File: src/rtl/time_counter.sv
// Stopwatch time base: divides the clock down to a one-second tick and keeps a
// binary minutes:seconds count that wraps from 59:59 to 00:00.
module time_counter #(
  parameter int unsigned TICKS_PER_SECOND = 50_000_000
) (
  input  logic       clock,
  input  logic       reset,
  input  logic       hold_clock,
  output logic [5:0] minutes,
  output logic [5:0] seconds
);

  localparam int unsigned PW = (TICKS_PER_SECOND > 1) ? $clog2(TICKS_PER_SECOND) : 1;
  localparam logic [PW-1:0] PMax = PW'(TICKS_PER_SECOND - 1);

  logic [PW-1:0] p_q, p_d;
  logic [5:0]    sec_q, sec_d;
  logic [5:0]    min_q, min_d;
  logic          tick;

  always_comb begin
    p_d   = p_q;
    sec_d = sec_q;
    min_d = min_q;
    tick  = 1'b0;
    // Holding freezes the prescaler too, so the partial second survives.
    if (!hold_clock) begin
      if (p_q == PMax) begin
        p_d  = '0;
        tick = 1'b1;
      end else begin
        p_d = p_q + PW'(1);
      end
    end
    if (tick) begin
      if (sec_q == 6'd59) begin
        sec_d = 6'd0;
        min_d = (min_q == 6'd59) ? 6'd0 : min_q + 6'd1;
      end else begin
        sec_d = sec_q + 6'd1;
      end
    end
  end

  always_ff @(posedge clock or negedge reset) begin
    if (!reset) begin
      p_q   <= '0;
      sec_q <= 6'd0;
      min_q <= 6'd0;
    end else begin
      p_q   <= p_d;
      sec_q <= sec_d;
      min_q <= min_d;
    end
  end

  assign minutes = min_q;
  assign seconds = sec_q;

endmodule

File: config.mk
export PLATFORM = ihp-sg13g2
export DESIGN_NAME = time_counter
export DESIGN_NICKNAME = d
export VERILOG_FILES = /design/src/rtl/time_counter.sv
export SDC_FILE = /design/constraint.sdc
export NUM_CORES = 1
export LEC_CHECK = 0
export ABC_CLOCK_PERIOD_IN_PS = 1700
export BUFFER_PORTS_ARGS = -buffer_cell sg13g2_buf_4
export CAP_MARGIN = 20
export CORE_MARGIN = 20
export CORE_UTILIZATION = 58
export CTS_CLUSTER_DIAMETER = 50
export DETAILED_ROUTE_END_ITERATION = 7
export GPL_ROUTABILITY_DRIVEN = 0
export HOLD_SLACK_MARGIN = 0.06
export PLACE_DENSITY = 0.8
export SYNTH_ARGS = -nofsm -noshare
export SYNTH_HDL_FRONTEND = slang
export SYNTH_SLANG_ARGS = --single-unit
export TNS_END_PERCENT = 10
File: constraint.sdc
create_clock -name clock -period 1.7 [get_ports clock]
set_input_delay 0.34 -clock clock [delete_from_list [all_inputs] [get_ports clock]]
set_output_delay 0.34 -clock clock [all_outputs]
set_load 0.05 [all_outputs]
Word level (Yosys, flattened, before mapping)
Index checks and enable logic that the tools add are counted.
{ "word_totals": {"register_bits": 38, "inputBits": 3, "output_inout_bits": 12, "elab_cells": 15} }
{ "op_classes": {"n_addsub": 3, "n_eq_ne": 3, "mux": 5, "reduce_logical": 1} }
{ "ops": {"columns": ["op", "count"], "rows": [
  ["adder 26 x 1 -> 26 bit, second input constant", 1],
  ["== test 26 bit, second input constant", 1],
  ["2-to-1 mux 26 bit", 1],
  ["adder 6 x 1 -> 6 bit, second input constant", 2],
  ["== test 6 bit, second input constant", 2],
  ["2-to-1 mux 6 bit", 2],
  ["2-to-1 mux 1 bit", 2],
  ["AND reduction 2 bit", 1]
]} }

Logic depth before layout (Yosys ltp)
Gate-level depths: netlist of run 1.
{ "depth": {"word_depth": 4, "depth_mapped": 6} }

Worst setup path after synthesis of run 1
Ideal clock, no wire load.
{ "synth_timing": {"kind": "in2reg", "from": "input port hold_clock", "to": "register min_q[5], in the netlist minutes[5]", "arrival_time_ns": 1.246, "t_required_ns": 1.578, "slack_ns": 0.333, "cell_stages": 6, "n_path_buf": 1, "path_cell_list": "nand3b_1 nor3_2 and3_1 buf_8 nand4_1 mux2_1"} }
{ "synth_via": {"elab_chain_len": 2} }
{ "synth_lines": {"columns": ["element", "line_no", "source"], "rows": [
  ["start, declared", "8", "input logic hold_clock,"],
  ["2-to-1 mux 1 bit", "27", "if (!hold_clock) begin"],
  ["AND reduction 2 bit (no line)", null, null],
  ["end signal, assigned", "53", "min_q <= min_d;"],
  ["end, declared", "18", "logic [5:0] min_q, min_d;"]
]} }
Every way passes these cells.
A chain may end at the register's enable or synchronous reset.

Worst setup path after layout of run 1
{ "layout_timing": {"from": "register p_q[7]", "to": "register sec_q[1], in the netlist seconds[1]"} }
{ "layout_via": {"elab_chain_len": 3} }
{ "layout_lines": {"columns": ["element", "line_no", "source"], "rows": [
  ["start, declared", "16", "logic [PW-1:0] p_q, p_d;"],
  ["start signal, assigned", "51", "p_q <= p_d;"],
  ["== test 26 bit", "28", "if (p_q == PMax) begin"],
  ["2-to-1 mux 1 bit", "28", null],
  ["2-to-1 mux 1 bit", "27", null],
  ["end signal, assigned", "48", "sec_q <= 6'd0;"],
  ["end signal, assigned", "52", "sec_q <= sec_d;"],
  ["end, declared", "17", "logic [5:0] sec_q, sec_d;"]
]} }
Every way passes these cells.

==> run summary, run 1 <==
At the worst endpoint, the required time is 1.80 ns. The net count of the finished layout is 220. The detailed-route vias per instance is 6.41. The library cell used most frequently in the layout, excluding fill and tap cells, is sg13g2_dfrbpq_1.

The maximum operating frequency was 726 MHz. The total overflow left after global routing is 0. The run finished with clean final reports. The count of antenna-violating nets left after detailed routing is 0, and the post-synthesis mux area share is 1.62%. The cell area after layout is 0.00375 sq mm, and the final critical delay including setup and external delays is 1.38 ns. Clock-pin slew was measured on the worst setup and hold paths at 0.04 ns. For the pin with the worst max-slew slack, the measured transition is 0.409 ns.

The area of the die is 0.0135 sq mm, and the number of placement rows is 19. The arrival time at the worst endpoint was 1.48 ns. The tools report the category of the worst setup path launch point as a flop.

Of the total synthesized cell area, the portion taken by AND, OR, NAND and NOR gates is 23.8%. The tools report the worst max-slew margin expressed relative to the limit as 83.7%. The region available for standard cell placement spans 0.00545 sq mm. The total clock buffers created by CTS came out at 9. Of the total synthesized cell area, the portion taken by XOR and XNOR cells is 11.2%. IR analysis of the VDD net gives a maximum drop of 5.06 mV. The largest net degree at the start of global routing came out at 9.

Summing the areas of all compound-gate instances in the mapped netlist gives 5.77% of the synthesized area. The final period utilization works out to 81.0%. The synthesized design contains 38 register bits.

In this run, the number of DRC markers left after iteration 0 of detailed routing was 87. The start-to-end type of the worst setup path was flop to flop. For this configuration, the core starts out at a cell density of 61.8%. Final hold analysis gives a worst-case slack of 0.261 ns. After detailed routing, the number of remaining DRC violations is 0. The number of diodes was 0.

The clock tree synthesis step divided the H-tree into 3 levels. By area the synthesized netlist is led by sg13g2_dfrbpq_1, sg13g2_xnor2_1, sg13g2_o21ai_1. The multi-input combinational cells in the finished layout cover a total of 0.00143 sq mm. Pin placement for this block handled 15 I/O pins. The number of maximum-capacitance violations was 0. The post-route non-filler standard cell count is 217, and the count of input and output buffers is 14. After synthesis the cells add up to 0.00336 sq mm. The total length of routed wires came out at 5030 um. The tools report the buffer cell driving the clock tree root as sg13g2_buf_4.

The fraction of final layout cells with drive strength greater than 1 is 11.5%, and the number of buffers inserted by post-CTS setup repair is 0. After technology mapping, the gate count stands at 184. The synthesized area divided by synthesized cell count works out to 18.3 sq um. For the standard cell area after detailed placement, the log shows 0.00361 sq mm.

The worst hold path belongs to the class input port to flop. The leakage component of the power is 122 nW, and the well-tap cell count is 0. The clock passes through at most 2 buffers. The HPWL after detailed placement is 3770 um. Counting the fill cells in the layout gives 279.

Summed over all failing endpoints, the final setup total negative slack is 0 ns. The cell type contributing the most total cell area after synthesis was sg13g2_dfrbpq_1. The share of synthesized area in the top cell type comes to 55.3%. The number of instances in the placed design is 206, and the max-fanout violation count is 0.

For the final max-slew violation count, the log shows 0. Register area share after synthesis: 55.3%. The highest fanout seen on the critical path is 8. On the final layout, the worst clock skew is 0.00649 ns. The cell area power density is 484 mW/mm^2, and the number of nets in the synthesized netlist is 187.

The clock insertion delay at the later pin of the skew report came out at 0.23 ns. The number of distinct library cell variants in the gate-level netlist after synthesis was 27; the die boundary height was 116 um. The first TritonRoute pass finished after 4 iterations. Setup repair after global routing left no endpoint under its margin.

Endpoint class of the critical path: a flop. For the number of global-route vias before repair, the log shows 1,430. The count of hold-fix buffers inserted at cts is 0. From left edge to right edge, the die measures 116 um. TritonCTS built the clock tree. Area growth from synthesis to final layout: 11.4%.

For this block, the via count after detailed routing is 1,390. The total power draw is 0.00182 W. After clock tree synthesis, the repair step resized 0 gates.

The run gives 38 as the clock sink total. By area, the combinational part of the netlist is dominated by simple AND/OR/NAND/NOR gates. The routed length per placed instance was 23.2 um; the first-pass GRT wire length was 8270 um. The run gives 0 as the number of antenna violations at the first check in global routing. For this run, the total global-route usage over all layers was measured as 5.48%.

Across the whole layout, storage elements account for 0.00186 sq mm. The total count of hold-check failures in the final report came out at 0. The library cells used most frequently in the layout, excluding fill and tap cells, are sg13g2_dfrbpq_1, sg13g2_buf_4, sg13g2_xnor2_1. Setup violations remaining at the end of the flow were counted as 0.

The number of warning messages in the yosys log is 1.
## report_power, final
group	switching, W	internal, W	total, W
registers	0.0000420	0.00131	0.00135
clock network	0.000190	0.000197	0.000387
logic	0.0000380	0.0000401	0.0000781
total	0.000270	0.00155	0.00182
## layout make-up
type | count | area share [%]
Sequential cell | 38 | 49.7
Multi-Input combinational cell | 137 | 38.1
Timing Repair Buffer | 26 | 7.74
Clock buffer | 9 | 3.49
Inverter | 5 | 0.726
Clock inverter | 2 | 0.290
## worst paths after layout
kind                            start    endpoint  slack, ns  cells past startpoint
setup / recovery               p_q[7]  seconds[1]       0.32                      6
hold / removal             hold_clock      p_q[0]       0.26                      2
setup reg to reg               p_q[7]  seconds[1]       0.32                      6
hold reg to reg                p_q[2]      p_q[2]       0.28                      1
max in group asynchronous       reset     p_q[16]       0.96                      3
min in group asynchronous       reset  seconds[3]       0.32                      1
## worst max-delay path, stage by stage (launching register included)
cell and delay, ns:
sg13g2_dfrbpq_1 0.21, sg13g2_or4_1 0.22, sg13g2_nor4_2 0.18, sg13g2_and3_1 0.27, sg13g2_buf_1 0.18, sg13g2_nand2_1 0.09, sg13g2_xnor2_1 0.10
## layer usage
layer / wire length (um) / global-route usage (%) / vias up
Metal5: 0 / 0 / -
Metal4: 144 / 0 / 0
Metal3: 2150 / 8.15 / 24
Metal2: 2740 / 14.6 / 632
Metal1: - / - / 734
## synth_stat cells
master	number
sg13g2_a21oi_1	4
sg13g2_nor3_1	5
sg13g2_buf_8	1
sg13g2_buf_1	2
sg13g2_or3_1	1
sg13g2_or2_1	5
sg13g2_nand3_1	12
sg13g2_inv_1	5
sg13g2_xor2_1	6
sg13g2_xnor2_1	20
sg13g2_and2_1	4
sg13g2_a22oi_1	2
sg13g2_nor4_1	4
sg13g2_nor2b_1	1
sg13g2_buf_2	1
sg13g2_nor4_2	1
sg13g2_or4_1	1
sg13g2_nand3b_1	2
sg13g2_nor3_2	1
sg13g2_nand2_1	14
sg13g2_dfrbpq_1	38
sg13g2_nand4_1	12
sg13g2_mux2_1	3
sg13g2_and3_1	1
sg13g2_nor2_1	17
sg13g2_o21ai_1	15
sg13g2_nand2b_1	6
## registers in the layout, indices dropped and copies added (netlist names)
name     cells
minutes      6
p_q         26
seconds      6
## metrics by stage
| step | utilization [%] | setup slack, ns |
|---|---|---|
| after floorplan | - | 0.333 |
| after global placement | 66.2 | 0.202 |
| after detailed placement | 66.2 | 0.183 |
| after CTS | 68.8 | 0.326 |
| after global routing | 68.8 | 0.222 |
| final | 68.8 | 0.323 |
## cell families after synthesis
group	after synthesis
multiplexers	3
AO/OA/AOI/OAI	21
buffers and inverters	9
XOR/XNOR	26
AND/OR/NAND/NOR	87
flip-flops	38
No activity file was read; power rests on OpenSTA's default activity.
==> inputs of run 2 (changes only) <==
--- a/config.mk
+++ b/config.mk
@@ -5,16 +5,17 @@
 export SDC_FILE = /design/constraint.sdc
 export NUM_CORES = 1
 export LEC_CHECK = 0
-export ABC_CLOCK_PERIOD_IN_PS = 1700
+export ABC_AREA = 1
+export ABC_CLOCK_PERIOD_IN_PS = 1200
 export BUFFER_PORTS_ARGS = -buffer_cell sg13g2_buf_4
 export CAP_MARGIN = 20
 export CORE_MARGIN = 20
-export CORE_UTILIZATION = 58
+export CORE_UTILIZATION = 53
 export CTS_CLUSTER_DIAMETER = 50
 export DETAILED_ROUTE_END_ITERATION = 7
 export GPL_ROUTABILITY_DRIVEN = 0
 export HOLD_SLACK_MARGIN = 0.06
-export PLACE_DENSITY = 0.8
+export PLACE_DENSITY = 0.77
 export SYNTH_ARGS = -nofsm -noshare
 export SYNTH_HDL_FRONTEND = slang
 export SYNTH_SLANG_ARGS = --single-unit
==> constraint.sdc (replaced) <==
create_clock -name clock -period 1.2 [get_ports clock]
set_input_delay 0.24 -clock clock [delete_from_list [all_inputs] [get_ports clock]]
set_output_delay 0.24 -clock clock [all_outputs]
set_load 0.05 [all_outputs]
==> run 2 against run 1 <==
  * Largest power group unchanged
  * Flip-flop and latch count unchanged
  * Final cell count up 48%
  * The run now ends with setup timing unresolved
  * Clock skew down 0.0017 ns
==> run summary, run 2 <==
The cell area power density was 635 mW/mm^2 (was 484 mW/mm^2). The logs give 0 (unchanged) for the number of antenna violations at the first check in global routing and 0 (unchanged) for the number of maximum-capacitance violations. The path length in cells of the critical path was 8 (was 6); the synthesis-stage register bit count was 38 (unchanged). Cells along the critical path: nand2_1 -> nor2_1 -> nor2b_1 -> nand3_1 -> nor4_2 -> buf_2 -> buf_1 -> o21ai_1 (was or4_1 -> nor4_2 -> and3_1 -> buf_1 -> nand2_1 -> xnor2_1).

The number of levels in the clock H-tree is 3 (unchanged). The checks that failed: setup timing. Synthesized area divided by synthesized cell count: 15.3 sq um (was 18.3 sq um). The number of distinct library cell variants in the gate-level netlist after synthesis was 25 (was 27); the clock-pin slew of the registers on the worst-case setup and hold paths was 0.04 ns (about the same). The run gives 0% (unchanged) as the fraction of Metal4 tracks used by global routing. Most area-consuming cells after synthesis: sg13g2_dfrbpq_1, sg13g2_nand2_1, sg13g2_nor2_1 (was sg13g2_dfrbpq_1, sg13g2_xnor2_1, sg13g2_o21ai_1). The worst path buffer plus inverter count is 2 (was 1), and the number of diodes is 0 (unchanged).

The logs give 0.00157 sq mm (was 0.00143 sq mm) for the area taken by multi-input logic gates and 55.6% (was 61.8%) for the initial core utilization. The flip-flop count of the largest register after layout was 26 (unchanged). The most common flop cell mapped by yosys is sg13g2_dfrbpq_1 (unchanged). Most used standard cells in the synthesized netlist: sg13g2_dfrbpq_1, sg13g2_nand2_1, sg13g2_inv_1, sg13g2_nor2_1, sg13g2_nor3_1 (was sg13g2_dfrbpq_1, sg13g2_xnor2_1, sg13g2_nor2_1, sg13g2_o21ai_1, sg13g2_nand2_1). The final critical delay including setup and external delays came out at 1.22 ns (was 1.38 ns). The tools report the standard cell area after detailed placement as 0.00417 sq mm (was 0.00361 sq mm). The pre-CTS setup slack came out at -0.119 ns (was 0.183 ns). The tools report the cell area after layout as 0.00447 sq mm (was 0.00375 sq mm). The arrival time at the worst endpoint came out at 1.33 ns (was 1.48 ns).

For the worst vdd rail ir drop, the log shows 3.31 mV (was 5.06 mV). The tools report the clock skew after layout as 0.00484 ns (was 0.00649 ns). The DRC violation count after routing was 0 (unchanged); the clock sink total was 38 (unchanged). The worst hold path depth is 1 (was 2), and the total vias in the final route is 1,729 (was 1,390). The tools report the well-tap cell count as 0 (unchanged).

The number of warning messages in the yosys log came out at 1 (unchanged). The summed instance area of the synthesized netlist was 0.00362 sq mm (was 0.00336 sq mm); the storage element area was 0.00188 sq mm (was 0.00186 sq mm). The critical path's largest stage delay is 0.21 ns (was 0.27 ns). The required time at the endpoint of the critical path was 1.31 ns (was 1.80 ns).

Worst min-delay path class: flop to flop (was input port to flop). Cell type contributing the most total cell area after synthesis: sg13g2_dfrbpq_1 (unchanged). For the total count of hold-check failures in the final report, the log shows 0 (unchanged).

The global routing Metal2 resource utilization came out at 14.8% (was 14.6%). Setup repair after global routing could not meet its margin everywhere. The first-pass GRT wire length is 9810 um (was 8270 um). The run gives 237 (was 184) as the synthesized netlist cell count.

The run finished, with violations left. Number of nets in the synthesized netlist: 240 (was 187). The tools report the remaining global-route overflow as 0 (unchanged).

The count of input and output buffers is 14 (unchanged). Endpoint class of the critical path: a flop (unchanged). The logs give 0.00284 W (was 0.00182 W) for the total power draw and 1 (was 0) for the number of setup violations in the final report. The maximum clock path buffer count is 2 (unchanged). The register area share after synthesis was 51.4% (was 55.3%); the count of antenna-violating nets left after detailed routing was 0 (unchanged).

Busiest layer in global routing: Metal2 (unchanged). The start-to-end type of the worst setup path is flop to flop (unchanged). Largest delay contributor family on the critical path: simple AND/OR/NAND/NOR gates (unchanged). For the max-fanout violation count, the log shows 0 (unchanged).

The number of global-route vias before repair was 1,706 (was 1,430); the final period utilization was 101% (was 81.0%). The run gives 331 (was 279) as the filler cell count in the final layout. Commonest non-fill, non-tap cell in the layout: sg13g2_buf_1 (was sg13g2_dfrbpq_1).

The run gives 91.3% (was 83.7%) as the worst max-slew margin expressed relative to the limit. The share of the core filled with cells in the final layout came out at 68.6% (was 68.8%). The tools report the total iterations of the first detailed-routing run as 4 (unchanged).

Most frequent cells in the layout: sg13g2_buf_1, sg13g2_nand2_1, sg13g2_inv_1 (was sg13g2_dfrbpq_1, sg13g2_buf_4, sg13g2_xnor2_1). The slowest stage cell on the critical path was sg13g2_dfrbpq_1 (was sg13g2_and3_1). The worst setup path startpoint was p_q[21] (was p_q[7]).

The tools report the global-route track usage on Metal3 as 8.94% (was 8.15%). The run gives 5.75% (was 5.48%) as the total track usage. The post-layout net count was 320 (was 220); the area of the die was 0.0150 sq mm (was 0.0135 sq mm). Final HPWL from detailed placement: 4530 um (was 3770 um).

The buffer cell driving the clock tree root was sg13g2_buf_4 (unchanged). The area growth from synthesis to final layout works out to 23.5% (was 11.4%). The startpoint of the most critical hold path was seconds[0] (was hold_clock). Number of ports placed on the die boundary: 15 (unchanged).

Number of violations reported at the end of detailed-routing iteration 0: 73 (was 87). The die boundary height works out to 123 um (was 116 um). The category of the worst setup path launch point was a flop (unchanged). The floorplan die width was 123 um (was 116 um); the fraction of final layout cells with drive strength greater than 1 was 18.6% (was 11.5%). For the total length of routed wires, the log shows 5880 um (was 5030 um). The largest net degree at the start of global routing was 9 (unchanged); the highest fanout seen on the critical path was 6 (was 8). Maximum operating frequency: 821 MHz (was 726 MHz). For the number of placement rows, the log shows 21 (was 19). The register containing the most flip-flops in the final layout was p_q (unchanged). The logs give 0 (unchanged) for the count of hold-fix buffers inserted at cts and 0.23 ns (about the same) for the clock insertion delay at the later pin of the skew report. The transition time at the pin with the least slew margin works out to 0.218 ns (was 0.409 ns). Final worst slack: -0.0180 ns (was 0.323 ns). Worst reg2reg path startpoint: p_q[21] (was p_q[7]). The depth of the worst register-to-register path was 8 (was 6); the fraction of synthesized cell area taken by the top area cell type was 51.4% (was 55.3%). For the placeable core region, the log shows 0.00652 sq mm (was 0.00545 sq mm).

For the leakage component of the power, the log shows 150 nW (was 122 nW). TritonCTS built the clock tree. The routed length per placed instance is 18.2 um (was 23.2 um), and the final max-slew violation count is 0 (unchanged). The detailed-route vias per instance works out to 5.37 (was 6.41). The total clock buffers created by CTS was 9 (unchanged).
[run 2: cell types whose count changed in the layout (fill, tap and decap cells not counted), sizes merged, moves of 7 or more]
cell | before | now
a21oi | 4 | 16
buf | 35 | 84
inv | 7 | 35
nand2 | 14 | 38
nor2 | 17 | 28
nor2b | 1 | 9
nor3 | 6 | 21
o21ai | 15 | 8
xnor2 | 20 | 12
[run 2: per-stage QoR]
| step | hold slack, ns | instances | TNS, ns |
|---|---|---|---|
| 5_1_grt | 0.292 | 322 | -1.93 |
| 6_report | 0.293 | 322 | -0.0180 |
| 4_1_cts | 0.289 | 315 | -0.0113 |
| 2_1_floorplan | 0.269 | 237 | 0 |
| 3_5_place_dp | 0.283 | 298 | -1.55 |
| 3_3_place_gp | 0.275 | 298 | -1.22 |
[run 2: cell families after synthesis]
group,Yosys count,share of synthesized area (%)
flops,38,51.4
xor+xnor,15,6.02
compound gates,25,6.47
simple gates,125,30.1
buf+inv,34,5.96
[run 2: power by group]
part	total (W)	switching, W	internal, W
Combinational	0.000317	0.000165	0.000152
Sequential	0.00190	0.0000409	0.00185
Clock	0.000627	0.000301	0.000326
[run 2: timing repair]
action,4_1_cts,5_1_grt
pin swaps,2,13
setup buffers,1,7
cloned,0,0
endpoints found under the setup margin,10,27
resized for setup,6,13
[run 2: path summary, 6_finish.rpt]
path | slack, ns | endpoint
setup / recovery | -0.02 | seconds[4]
min in group asynchronous | 0.32 | p_q[24]
hold reg to reg | 0.29 | seconds[0]
hold / removal | 0.29 | seconds[0]
max in group asynchronous | 0.70 | p_q[12]
setup reg to reg | -0.02 | seconds[4]
[run 2: metal layers]
metal	part of all wire [%]	wire [um]
Metal5	0	0
Metal4	1.9	114
Metal3	41	2440
Metal2	57	3330
[run 2: final cells by class]
class | count | share of cell area [%]
Sequential cell | 38 | 42.0
Multi-Input combinational cell | 165 | 35.2
Inverter | 33 | 4.38
Timing Repair Buffer | 70 | 14.4
Clock inverter | 2 | 0.244
Clock buffer | 14 | 3.73
